### src/rtl/tx_pkg.sv
// Shared constants and payload types for the QPSK transmit front end.
// Sample constants are 0.7071 full scale in 12-bit two's complement.
package tx_pkg;

    localparam int unsigned SAMPLE_W = 12;
    localparam int unsigned IQ_W     = 2 * SAMPLE_W;

    localparam logic [SAMPLE_W-1:0] QPSK_POS    = 12'h5A7;
    localparam logic [SAMPLE_W-1:0] QPSK_NEG    = 12'hA59;
    localparam logic [SAMPLE_W-1:0] ZERO_SAMPLE = 12'h000;

    typedef struct packed {
        logic [SAMPLE_W-1:0] i;
        logic [SAMPLE_W-1:0] q;
    } iq_sample_t;

    localparam iq_sample_t ZERO_IQ = '{i: ZERO_SAMPLE, q: ZERO_SAMPLE};

    // A 0 bit maps to the positive level, a 1 bit to the negative level.
    function automatic logic [SAMPLE_W-1:0] map_rail(input logic b);
        return b ? QPSK_NEG : QPSK_POS;
    endfunction

endpackage

### src/rtl/qpsk_mapper.sv
// Combinational QPSK mapper: one I bit and one Q bit to a packed {I,Q} sample.
module qpsk_mapper
    import tx_pkg::*;
(
    input  logic       bit_i,
    input  logic       bit_q,
    output iq_sample_t sample_c
);

    always_comb begin
        sample_c   = ZERO_IQ;
        sample_c.i = map_rail(bit_i);
        sample_c.q = map_rail(bit_q);
    end

endmodule

### src/rtl/tx_qpsk_path.sv
// QPSK symbol mapper with zero-stuffing to SPS samples per symbol, feeding an
// interpolating FIR over valid/ready handshakes on both sides.
module tx_qpsk_path
    import tx_pkg::*;
#(
    parameter int unsigned SPS = 4
) (
    input  logic                  clk,
    input  logic                  rst,
    input  logic                  in_valid,
    output logic                  in_ready,
    input  logic                  in_I,
    input  logic                  in_Q,
    input  logic [7:0]            in_data,
    output logic                  out_valid,
    input  logic                  out_ready,
    output logic [IQ_W-1:0]       out_data
);

    localparam int unsigned PHASE_W = (SPS > 1) ? $clog2(SPS) : 1;
    localparam logic [PHASE_W-1:0] LAST_PHASE  = PHASE_W'(SPS - 1);
    localparam logic [PHASE_W-1:0] FIRST_STUFF = (SPS > 1) ? PHASE_W'(1) : '0;

    logic [PHASE_W-1:0] phase;
    logic [PHASE_W-1:0] phase_nxt;
    logic               valid_nxt;
    iq_sample_t         data_q;
    iq_sample_t         data_nxt;
    iq_sample_t         mapped;
    logic               adv;
    logic               accept;

    // Reserved byte input is not consumed by this revision.
    logic unused_in_data;
    assign unused_in_data = ^in_data;

    qpsk_mapper u_mapper (
        .bit_i    (in_I),
        .bit_q    (in_Q),
        .sample_c (mapped)
    );

    assign adv      = !out_valid || out_ready;
    assign in_ready = rst && (phase == '0) && adv;
    assign accept   = in_valid && in_ready;
    assign out_data = data_q;

    // Next-state: stuffed zeros take priority; symbols only enter at phase 0.
    always_comb begin
        phase_nxt = phase;
        valid_nxt = out_valid;
        data_nxt  = data_q;
        if (adv) begin
            if (phase != '0) begin
                data_nxt  = ZERO_IQ;
                valid_nxt = 1'b1;
                phase_nxt = (phase == LAST_PHASE) ? '0 : phase + PHASE_W'(1);
            end else if (accept) begin
                data_nxt  = mapped;
                valid_nxt = 1'b1;
                phase_nxt = FIRST_STUFF;
            end else begin
                valid_nxt = 1'b0;
            end
        end
    end

    always_ff @(posedge clk or negedge rst) begin
        if (!rst) begin
            phase     <= '0;
            out_valid <= 1'b0;
            data_q    <= ZERO_IQ;
        end else begin
            phase     <= phase_nxt;
            out_valid <= valid_nxt;
            data_q    <= data_nxt;
        end
    end

endmodule

### config.mk
export PLATFORM = ihp-sg13g2
export DESIGN_NAME = tx_qpsk_path
export DESIGN_NICKNAME = d
export VERILOG_FILES = /design/src/rtl/tx_pkg.sv /design/src/rtl/qpsk_mapper.sv /design/src/rtl/tx_qpsk_path.sv
export SDC_FILE = /design/constraint.sdc
export NUM_CORES = 1
export LEC_CHECK = 0
export BUFFER_PORTS_ARGS = -buffer_cell sg13g2_buf_4
export CELL_PAD_IN_SITES_DETAIL_PLACEMENT = 1
export CELL_PAD_IN_SITES_GLOBAL_PLACEMENT = 1
export CORE_AREA = 24 24 87 90
export CTS_BUF_LIST = sg13g2_buf_16
export CTS_CLUSTER_SIZE = 6
export DETAILED_ROUTE_END_ITERATION = 10
export DIE_AREA = 0 0 111 114
export GPL_ROUTABILITY_DRIVEN = 0
export PLACE_DENSITY_LB_ADDON = 0.25
export SLEW_MARGIN = 20
export SYNTH_ARGS = -nofsm -noshare
export SYNTH_HDL_FRONTEND = slang
export SYNTH_SLANG_ARGS = --single-unit
### constraint.sdc
create_clock -name clk -period 1.7 [get_ports clk]
set_input_delay 0.255 -clock clk [delete_from_list [all_inputs] [get_ports clk]]
set_output_delay 0.255 -clock clk [all_outputs]
set_load 0.01 [all_outputs]
==> out/summary.txt, run 1 <==
OUTCOME
-------------------------------------------------------------------------------------
Result of the run ...................................................... complete, no violations

ROUTE
-------------------------------------------------------------------------------------
Count of unresolved DRC violations after routing .......................            0
Total iterations of the first detailed-routing run .....................            2
Total wire length ......................................................      2.12 mm
Detailed router's first-iteration violation count ......................           26
Number of antenna-violating nets in the routed design ..................            0
Wire length per cell ...................................................      30.2 um
Vias/cell ..............................................................         5.23
Total via count in the routed design ...................................          366

CELLS AND AREA
-------------------------------------------------------------------------------------
Post-route non-filler standard cell count ..............................           70
Finished layout cell area ..............................................     1240 um2
Final Core Density .....................................................        32.5%
Share of cells above drive strength 1 ..................................        48.6%
Register area ..........................................................      392 um2
Antenna fix cells ......................................................            0
Final-layout fill cell count ...........................................          267
Final layout net count .................................................           86
Area occupied by multi-input gates .....................................      240 um2
Area delta synth->final ................................................        58.4%

STA
-------------------------------------------------------------------------------------
Setup skew after layout ................................................     0.698 ps
Fin crit period ........................................................      1060 ps
Final hold violation count .............................................            0
Ratio of final minimum period to clock period ..........................        62.3%
Pins over their fanout limit ...........................................            0
# setup viols final ....................................................            0
Actual transition at the worst max-transition pin ......................       233 ps
F_max ..................................................................      945 MHz
Relative slew margins ..................................................        90.7%
Setup TNS after final layout ...........................................         0 ps
RSZ-0062 raised after global routing ...................................           no
Final number of max-transition violations ..............................            0

WORST SETUP PATH
-------------------------------------------------------------------------------------
Startpoint of the worst-slack reg-to-reg timing path ...................     phase[0]
Origin of the worst setup path .........................................    out_valid
CP startpoint kind .....................................................     register
Kind of capture point of the worst setup path ..........................   output pin
Crit path arrival time .................................................       800 ps
Crit-path max FO .......................................................            6
Crit Path Class ........................................................ register to output pin
Required arrival time at the worst endpoint ............................      1440 ps

YOSYS
-------------------------------------------------------------------------------------
Synthesized cell area ..................................................      780 um2
Top cells by area, synth ............................................... sg13g2_dfrbpq_1 50%, sg13g2_buf_1 18%, sg13g2_a21o_1 4.9%
Leading area contributor after synthesis ............................... sg13g2_dfrbpq_1
Post-Syn Area per Cell .................................................     14.4 um2
Top cell type's share of synthesized area ..............................        50.2%
Area fraction in compound gates after synthesis ........................        10.7%
Post-Syn Instances .....................................................           54
Post-synthesis share of cell area spent on and, or, nand and nor gates .        18.1%
Dominant combinational cell family by area after synthesis ............. buffers and inverters
Mux cell area share after synthesis ....................................           0%
Post-Syn Nets ..........................................................           68
#FFs+latches synth .....................................................            8
Sequential-to-total area share from yosys stat .........................        50.2%
Number of synthesis warnings ...........................................            1
Post-synth cell types ..................................................           16
XOR/XNOR Fraction of Synth Area ........................................        1.86%

POWER
-------------------------------------------------------------------------------------
Sw Ratio ...............................................................        22.2%
Sw power ...............................................................     0.205 mW
Cell area power density ................................................   747 nW/um2
Internal Dissipation ...................................................     0.718 mW
Share of total power in sequential cells ...............................        39.3%
Portion of total power attributed to the clock network .................        34.9%
Relative contribution of combinational cells to total power ............        25.9%
Peak supply drop .......................................................      1.73 mV
Leakage ................................................................       169 nW

CTS
-------------------------------------------------------------------------------------
Buffer count from post-CTS setup fixing ................................            0
Clk pin slew, worst setup/hold paths ...................................        20 ps
Num Clock Sinks ........................................................            8
Cts bufs inserted ......................................................            3
CTS tree ...............................................................        built
Longest Clk Path Bufs ..................................................            2
# resized after CTS ....................................................            0
CTS hold repair buffers ................................................            0
Root Buffer Master ..................................................... sg13g2_buf_16
CTS H-Tree Depth .......................................................            1
Worst-skew pair later-pin latency ......................................       120 ps

FLOORPLAN
-------------------------------------------------------------------------------------
Num tapcells ...........................................................            0
Core Rows ..............................................................           16
Initial cell density of the core .......................................        20.5%
Width of the die .......................................................       111 um
Area of the core region ................................................     3800 um2
Number of top-level pins ...............................................           40
Area of the die ........................................................    12700 um2
Vert. Die Dim ..........................................................       114 um

PLACED DESIGN
-------------------------------------------------------------------------------------
Port Buffer Count ......................................................           31
Placed cells ...........................................................           67
Cell area after placement ..............................................     1100 um2

FLOW RUN
-------------------------------------------------------------------------------------
Max_cap viols ..........................................................            0

GLOBAL ROUTE
-------------------------------------------------------------------------------------
Global route total overflow ............................................            0
Global-route wire length before repair .................................      3.18 mm
Pin count of the biggest net entering global routing ...................            9
Via count of the first global-routing pass .............................          427
Initial antenna violation count ........................................            0
Overall routing resource usage .........................................        2.48%

HOLD PATH
-------------------------------------------------------------------------------------
Hold path startpoint ...................................................     phase[1]
Path type of the worst min-delay path .................................. register to register

worst paths after layout:
path	cells after the start	slack, ps	end
min in group asynchronous	2	590	phase[1]
min	1	290	phase[1]
max	4	640	in_ready
max reg2reg	3	840	out_data[22]
min reg2reg	1	290	phase[1]
max in group asynchronous	2	1090	out_data[22]
synth_stat cells:
library cell / number
sg13g2_buf_1: 19
sg13g2_dfrbpq_1: 8
sg13g2_nand2_1: 4
sg13g2_o21ai_1: 4
sg13g2_a21o_1: 3
sg13g2_and2_1: 2
sg13g2_inv_1: 2
sg13g2_nand4_1: 2
sg13g2_nor2_1: 2
sg13g2_nor4_1: 2
sg13g2_a21oi_1: 1
sg13g2_nand2b_1: 1
sg13g2_nor2b_1: 1
sg13g2_nor3_1: 1
sg13g2_or2_1: 1
sg13g2_xnor2_1: 1
state kept, by name, summed over array words and instances (netlist names):
| signal | cells |
|---|---|
| out_data | 5 |
| phase | 2 |
| out_valid | 1 |
critical path, stage by stage, from the launching register on:
cell,delay [ps]
sg13g2_dfrbpq_1,190
sg13g2_nor2b_1,220
sg13g2_nor2_1,100
sg13g2_and2_1,90
sg13g2_buf_4,70
area by class of cell:
type                       count  share of cell area [%]
timing repair buffer          32                    37.0
multi-input combinational     25                    19.4
inverter                       2                   0.881
sequential                     8                    31.7
clock buffer                   3                    11.0
power groups by stage:
stage | logic (mW) | registers (mW) | clock network, mW
global route | 0.269 | 0.370 | 0.331
global placement | 0.246 | 0.363 | 0
floorplan | 0.114 | 0.359 | 0
finish | 0.239 | 0.362 | 0.322
CTS | 0.248 | 0.363 | 0.324
detailed placement | 0.247 | 0.364 | 0
cells by family (layout without fill, tap and decap cells):
| kind of cell | after synthesis | count (layout) |
|---|---|---|
| AO/OA/AOI/OAI | 8 | 8 |
| XOR/XNOR | 1 | 1 |
| buffers and inverters | 21 | 37 |
| flip-flops | 8 | 8 |
| AND/OR/NAND/NOR | 16 | 16 |
placed cells by master (no fill, tap or decap), drive strengths merged, types with 2 or more instances in the layout:
| cell type | instances |
|---|---|
| a21o | 3 |
| and2 | 2 |
| buf | 35 |
| dfrbpq | 8 |
| inv | 2 |
| nand2 | 4 |
| nand4 | 2 |
| nor2 | 2 |
| nor4 | 2 |
| o21ai | 4 |
metal layers:
metal	share of wire (%)	wire, um	global-route usage, %
Metal5	0	0	0
Metal4	0	0	0
Metal3	52	1110	4.63
Metal2	48	1010	5.36
metrics by stage:
step	power, mW	hold slack (ps)	worst slack [ps]
finish	0.923	291	641
global route	0.971	328	560
CTS	0.936	296	615
detailed placement	0.612	287	674
global placement	0.609	284	676
floorplan	0.474	268	878
(Power assumes the default switching activity.)
==> run 2, diff against run 1 <==
Clock period 1.7 ns to 0.9 ns, I/O delays scaled along.
==> run 2 against run 1 <==
Net effect: worst hold slack got worse by 96 ps; combinational power is 110% higher; non-clock buffer count rose by 3; clock skew hardly changed; sequential power rose by 86%; via count increased by 2.2%; die area unchanged; power rose by 92%; global-route usage hardly changed; final cell count is 4.3% higher; largest power group unchanged.
==> out/summary.txt, run 2 (synthesis results as in run 1) <==
CELLS AND AREA
-------------------------------------------------------------------------------------
Area delta synth->final ................................................        62.1%
Share of cells above drive strength 1 ..................................        49.3%
Leading cell types in the layout, fill and taps excluded ............... 31 x sg13g2_buf_4, 8 x sg13g2_dfrbpq_1, 4 x sg13g2_nand2_1, 4 x sg13g2_o21ai_1, 4 x sg13g2_buf_1
Finished layout cell area ..............................................     1260 um2
Final layout net count .................................................           89
Most frequent standard cell in the layout excluding fill and tap cells . sg13g2_buf_4
Register area ..........................................................      392 um2
Antenna fix cells ......................................................            0
Final-layout fill cell count ...........................................          274
Final Core Density .....................................................        33.3%
Flip-flop count of the largest register, all copies and words added ....            5
Area occupied by multi-input gates .....................................      247 um2

GLOBAL ROUTE
-------------------------------------------------------------------------------------
Pin count of the biggest net entering global routing ...................            8
Global route total overflow ............................................            0
Global-route wire length before repair .................................      3.05 mm
Via count of the first global-routing pass .............................          383
Global Route Metal2 Usage ..............................................        5.32%
GR peak layer ..........................................................       Metal2
Initial antenna violation count ........................................            0
Metal4 routing resource usage after global routing .....................           0%
Global-route track usage on Metal3 .....................................        4.58%
Overall routing resource usage .........................................        2.46%

CTS
-------------------------------------------------------------------------------------
Root Buffer Master ..................................................... sg13g2_buf_16
CTS H-Tree Depth .......................................................            1
Cts bufs inserted ......................................................            3
Longest Clk Path Bufs ..................................................            2
CTS hold repair buffers ................................................            0
Num Clock Sinks ........................................................            8
CTS tree ...............................................................        built
Worst-skew pair later-pin latency ......................................       120 ps
Clk pin slew, worst setup/hold paths ...................................        20 ps

FLOORPLAN
-------------------------------------------------------------------------------------
Number of top-level pins ...............................................           40
Area of the core region ................................................     3800 um2
Initial cell density of the core .......................................        20.5%
Core Rows ..............................................................           16
Area of the die ........................................................    12700 um2
Vert. Die Dim ..........................................................       114 um
Width of the die .......................................................       111 um
Num tapcells ...........................................................            0

POWER
-------------------------------------------------------------------------------------
Leakage ................................................................       165 nW
Cell area power density ................................................  1400 nW/um2
Peak supply drop .......................................................      21.8 mV

WORST SETUP PATH
-------------------------------------------------------------------------------------
Required arrival time at the worst endpoint ............................       760 ps
Startpoint of the worst-slack reg-to-reg timing path ...................     phase[1]
Crit-path max FO .......................................................            3
R2R setup slack ........................................................       100 ps
Crit path arrival time .................................................       700 ps
CP startpoint kind .....................................................     register
Origin of the worst setup path .........................................     phase[1]
Kind of capture point of the worst setup path ..........................   output pin
Crit Path Class ........................................................ register to output pin

ROUTE
-------------------------------------------------------------------------------------
Wire length per cell ...................................................      29.2 um
Total wire length ......................................................      2.13 mm
Count of unresolved DRC violations after routing .......................            0
Vias/cell ..............................................................         5.12
Detailed router's first-iteration violation count ......................           45
Total via count in the routed design ...................................          374
Total iterations of the first detailed-routing run .....................            2
Number of antenna-violating nets in the routed design ..................            0

STA
-------------------------------------------------------------------------------------
Actual transition at the worst max-transition pin ......................       208 ps
RSZ-0062 raised after global routing ...................................           no
Worst slack on hold paths ..............................................       195 ps
Fin crit period ........................................................       833 ps
# setup viols final ....................................................            0
F_max ..................................................................     1200 MHz
Setup TNS after final layout ...........................................         0 ps
Final hold violation count .............................................            0
Setup skew after layout ................................................     0.457 ps
Final number of max-transition violations ..............................            0
Ratio of final minimum period to clock period ..........................        92.6%
Setup WS post-layout ...................................................      66.7 ps
Pins over their fanout limit ...........................................            0
Relative slew margins ..................................................        91.7%

OUTCOME
-------------------------------------------------------------------------------------
Result of the run ...................................................... complete, no violations

FLOW RUN
-------------------------------------------------------------------------------------
Max_cap viols ..........................................................            0

PLACED DESIGN
-------------------------------------------------------------------------------------
Port Buffer Count ......................................................           31
Place WS ...............................................................      60.7 ps
HPWL Detailed ..........................................................      1.85 mm
Cell area after placement ..............................................     1110 um2

HOLD PATH
-------------------------------------------------------------------------------------
Path type of the worst min-delay path .................................. input port to async pin

[run 2: cell types whose count changed in the layout (fill, tap and decap cells not counted), sizes merged]
cell	before	now
buf	35	38
[run 2: routing by layer]
layer / vias up / wire [um]
Metal1: 205 / -
Metal2: 169 / 1040
Metal3: 0 / 1090
Metal4: 0 / 0
Metal5: - / 0
[run 2: layout make-up]
type	instances	share of cell area [%]
Inverter	2	0.861
Timing Repair Buffer	35	37.9
Sequential cell	8	31.0
Clock buffer	3	10.8
Multi-Input combinational cell	25	19.5
[run 2: worst paths after layout]
| path | endpoint | cells past startpoint |
|---|---|---|
| min | phase[1] | 1 |
| max | in_ready | 4 |
| max reg2reg | out_data[22] | 3 |
| min in group clk | out_data[21] | 3 |
| min reg2reg | phase[1] | 1 |
| max in group asynchronous | out_data[12] | 2 |
[run 2: critical path, cell delays in order, from the launching register on]
cell and delay [ps]:
sg13g2_dfrbpq_1 190, sg13g2_or2_1 140, sg13g2_nor2_2 70, sg13g2_and2_1 100
sg13g2_buf_4 90
[run 2: repair_timing]
action | 4_1_cts | 5_1_grt
pin swaps | 0 | 0
endpoints found under the hold margin | 0 | 0
gates resized for setup | 1 | 1
setup buffers | 0 | 1
setup endpoints to repair | 1 | 1
[run 2: report_power, final]
part           internal [mW]  switching [mW]  total (mW)
Sequential             0.617          0.0571       0.675
Clock                  0.484           0.115       0.599
Combinational          0.275           0.219       0.495
[run 2: through the flow]
stage	std cells	total power, mW
final	73	1.77
after global routing	73	1.86
after CTS	72	1.79
after detailed placement	69	1.18
after global placement	69	1.17
after floorplan	54	0.894
==> run 3, diff against run 2 <==
Settings changed: CTS_CLUSTER_DIAMETER from default to 30, PLACE_DENSITY_LB_ADDON 0.25 to 0.12.
==> run 3 against run 2 <==
Net effect: final cell count up 6.8%; count of clock-buffer cells in the layout unchanged; critical path depth unchanged; power up 2.1%; wire length up 3.1%.
==> out/summary.txt, run 3 (synthesis results as in run 1) <==
ROUTE
-------------------------------------------------------------------------------------
Wire length per cell ...................................................      28.1 um
Count of unresolved DRC violations after routing .......................            0
Metal3 WL post-DR ......................................................      1.03 mm
Total iterations of the first detailed-routing run .....................            3
Metal2 Wirelength ......................................................      1.16 mm
Total wire length ......................................................      2.19 mm
Metal4 routed WL .......................................................         0 um
Vias/cell ..............................................................         5.03
Number of antenna-violating nets in the routed design ..................            0
Top Layer Used .........................................................       Metal3
Total via count in the routed design ...................................          392
Detailed router's first-iteration violation count ......................           25

FLOORPLAN
-------------------------------------------------------------------------------------
Area of the die ........................................................    12700 um2
Number of top-level pins ...............................................           40
Core Rows ..............................................................           16
Area of the core region ................................................     3800 um2
Num tapcells ...........................................................            0
Initial cell density of the core .......................................        20.5%
Width of the die .......................................................       111 um
Vert. Die Dim ..........................................................       114 um

WORST SETUP PATH
-------------------------------------------------------------------------------------
Crit path arrival time .................................................       700 ps
Number of buffers and inverters on the critical path ...................            1
Series of cell instances along the critical path ....................... or2_2 > nor2_2 > and2_1 > buf_4
CP delay by family, top ................................................ simple AND/OR/NAND/NOR gates
Crit Path Class ........................................................ register to output pin
Max incr delay on CP ...................................................       170 ps
Kind of capture point of the worst setup path ..........................   output pin
R2R setup slack ........................................................        80 ps
Worst Setup EP .........................................................     in_ready
CP startpoint kind .....................................................     register
Logic depth of the worst setup path including buffers ..................            4
Origin of the worst setup path .........................................     phase[0]
Worst-case reg-to-reg path depth .......................................            4
Worst reg2reg endpoint ................................................. out_data[10]
Startpoint of the worst-slack reg-to-reg timing path ...................     phase[0]
Crit-path max FO .......................................................            5
Cell type of the slowest stage on the worst timing path ................ sg13g2_dfrbpq_1
Required arrival time at the worst endpoint ............................       760 ps

CELLS AND AREA
-------------------------------------------------------------------------------------
Area delta synth->final ................................................        67.0%
Share of cells above drive strength 1 ..................................        47.4%
Post-route non-filler standard cell count ..............................           78
Most frequent standard cell in the layout excluding fill and tap cells . sg13g2_buf_4
Antenna fix cells ......................................................            0
Final-layout fill cell count ...........................................          279
Final layout net count .................................................           94
Final Core Density .....................................................        34.3%
Flip-flop count of the largest register, all copies and words added ....            5
Leading cell types in the layout, fill and taps excluded ............... 31 x sg13g2_buf_4, 9 x sg13g2_buf_1, 8 x sg13g2_dfrbpq_1

CTS
-------------------------------------------------------------------------------------
Root Buffer Master ..................................................... sg13g2_buf_16
CTS tree ...............................................................        built
Num Clock Sinks ........................................................            8
CTS H-Tree Depth .......................................................            1
CTS hold repair buffers ................................................            0
Longest Clk Path Bufs ..................................................            2
Clk pin slew, worst setup/hold paths ...................................        20 ps
Cts bufs inserted ......................................................            3
Worst-skew pair later-pin latency ......................................       120 ps

STA
-------------------------------------------------------------------------------------
# setup viols final ....................................................            0
Pins over their fanout limit ...........................................            0
Setup TNS after final layout ...........................................         0 ps
Final hold violation count .............................................            0
Setup skew after layout ................................................      1.25 ps
Ratio of final minimum period to clock period ..........................        93.3%
Fin crit period ........................................................       840 ps
Final number of max-transition violations ..............................            0
Setup WS post-layout ...................................................      60.4 ps
Actual transition at the worst max-transition pin ......................       216 ps
F_max ..................................................................     1190 MHz
RSZ-0062 raised after global routing ...................................           no
Relative slew margins ..................................................        91.4%

GLOBAL ROUTE
-------------------------------------------------------------------------------------
Pin count of the biggest net entering global routing ...................            9
Via count of the first global-routing pass .............................          444
Overall routing resource usage .........................................        2.61%
Global-route wire length before repair .................................      3.30 mm
Initial antenna violation count ........................................            0
Global route total overflow ............................................            0

PLACED DESIGN
-------------------------------------------------------------------------------------
Place WS ...............................................................      77.0 ps
HPWL Detailed ..........................................................      1.87 mm
Port Buffer Count ......................................................           31
Placed cells ...........................................................           74

HOLD PATH
-------------------------------------------------------------------------------------
Path type of the worst min-delay path .................................. input port to async pin

POWER
-------------------------------------------------------------------------------------
Sw Ratio ...............................................................        22.6%
Portion of total power attributed to the clock network .................        33.9%
Internal Dissipation ...................................................      1.40 mW
Share of total power in sequential cells ...............................        37.0%
Cell area power density ................................................  1390 nW/um2
Peak supply drop .......................................................      2.85 mV
Sw power ...............................................................     0.407 mW
Leakage ................................................................       162 nW
Relative contribution of combinational cells to total power ............        29.1%

OUTCOME
-------------------------------------------------------------------------------------
Result of the run ...................................................... complete, no violations

FLOW RUN
-------------------------------------------------------------------------------------
Max_cap viols ..........................................................            0

-- run 3: changes by cell type in the layout (fill, tap and decap cells not counted), sizes merged --
| cell | previous run | this run |
|---|---|---|
| buf | 38 | 43 |
-- run 3: area by class of cell --
type	count	area (um2)	area share, %
clock buffers	3	136	10.4
inverters	2	10.9	0.836
multi-input cells	25	249	19.1
flip-flops and latches	8	392	30.1
repair buffers	40	515	39.6
-- run 3: timing repair --
action                     in CTS  in global routing
setup buffers                   0                  2
resized for setup               2                  1
setup endpoints to repair       1                  1
-- run 3: stage by stage --
step | hold WS [ps] | instance area, um2 | total power [mW]
after floorplan | 232 | 780 | 0.894
after global placement | 315 | 1150 | 1.20
after detailed placement | 316 | 1150 | 1.20
after CTS | 194 | 1290 | 1.82
after global routing | 199 | 1300 | 1.90
final | 198 | 1300 | 1.81
-- run 3: metal layers --
layer / up-vias / track usage (%)
Metal5: - / 0
Metal2: 174 / 6.02
Metal3: 0 / 4.60
Metal1: 218 / -
Metal4: 0 / 0
-- run 3: worst min-delay path by stage --
stage              endpoint  slack, ps  from
3_5_place_dp   out_data[22]        320   rst
2_1_floorplan  out_data[10]        230   rst
5_1_grt        out_data[22]        200   rst
3_3_place_gp    out_data[9]        310  in_Q
4_1_cts         out_data[9]        190  in_Q
6_report       out_data[22]        200   rst
-- run 3: power groups by stage --
| stage | logic [mW] | registers, mW | clock network (mW) |
|---|---|---|---|
| 5_1_grt | 0.582 | 0.682 | 0.633 |
| 4_1_cts | 0.532 | 0.671 | 0.619 |
| 3_5_place_dp | 0.530 | 0.674 | 0 |
| 3_3_place_gp | 0.529 | 0.671 | 0 |
| 2_1_floorplan | 0.216 | 0.678 | 0 |
| 6_report | 0.526 | 0.667 | 0.612 |
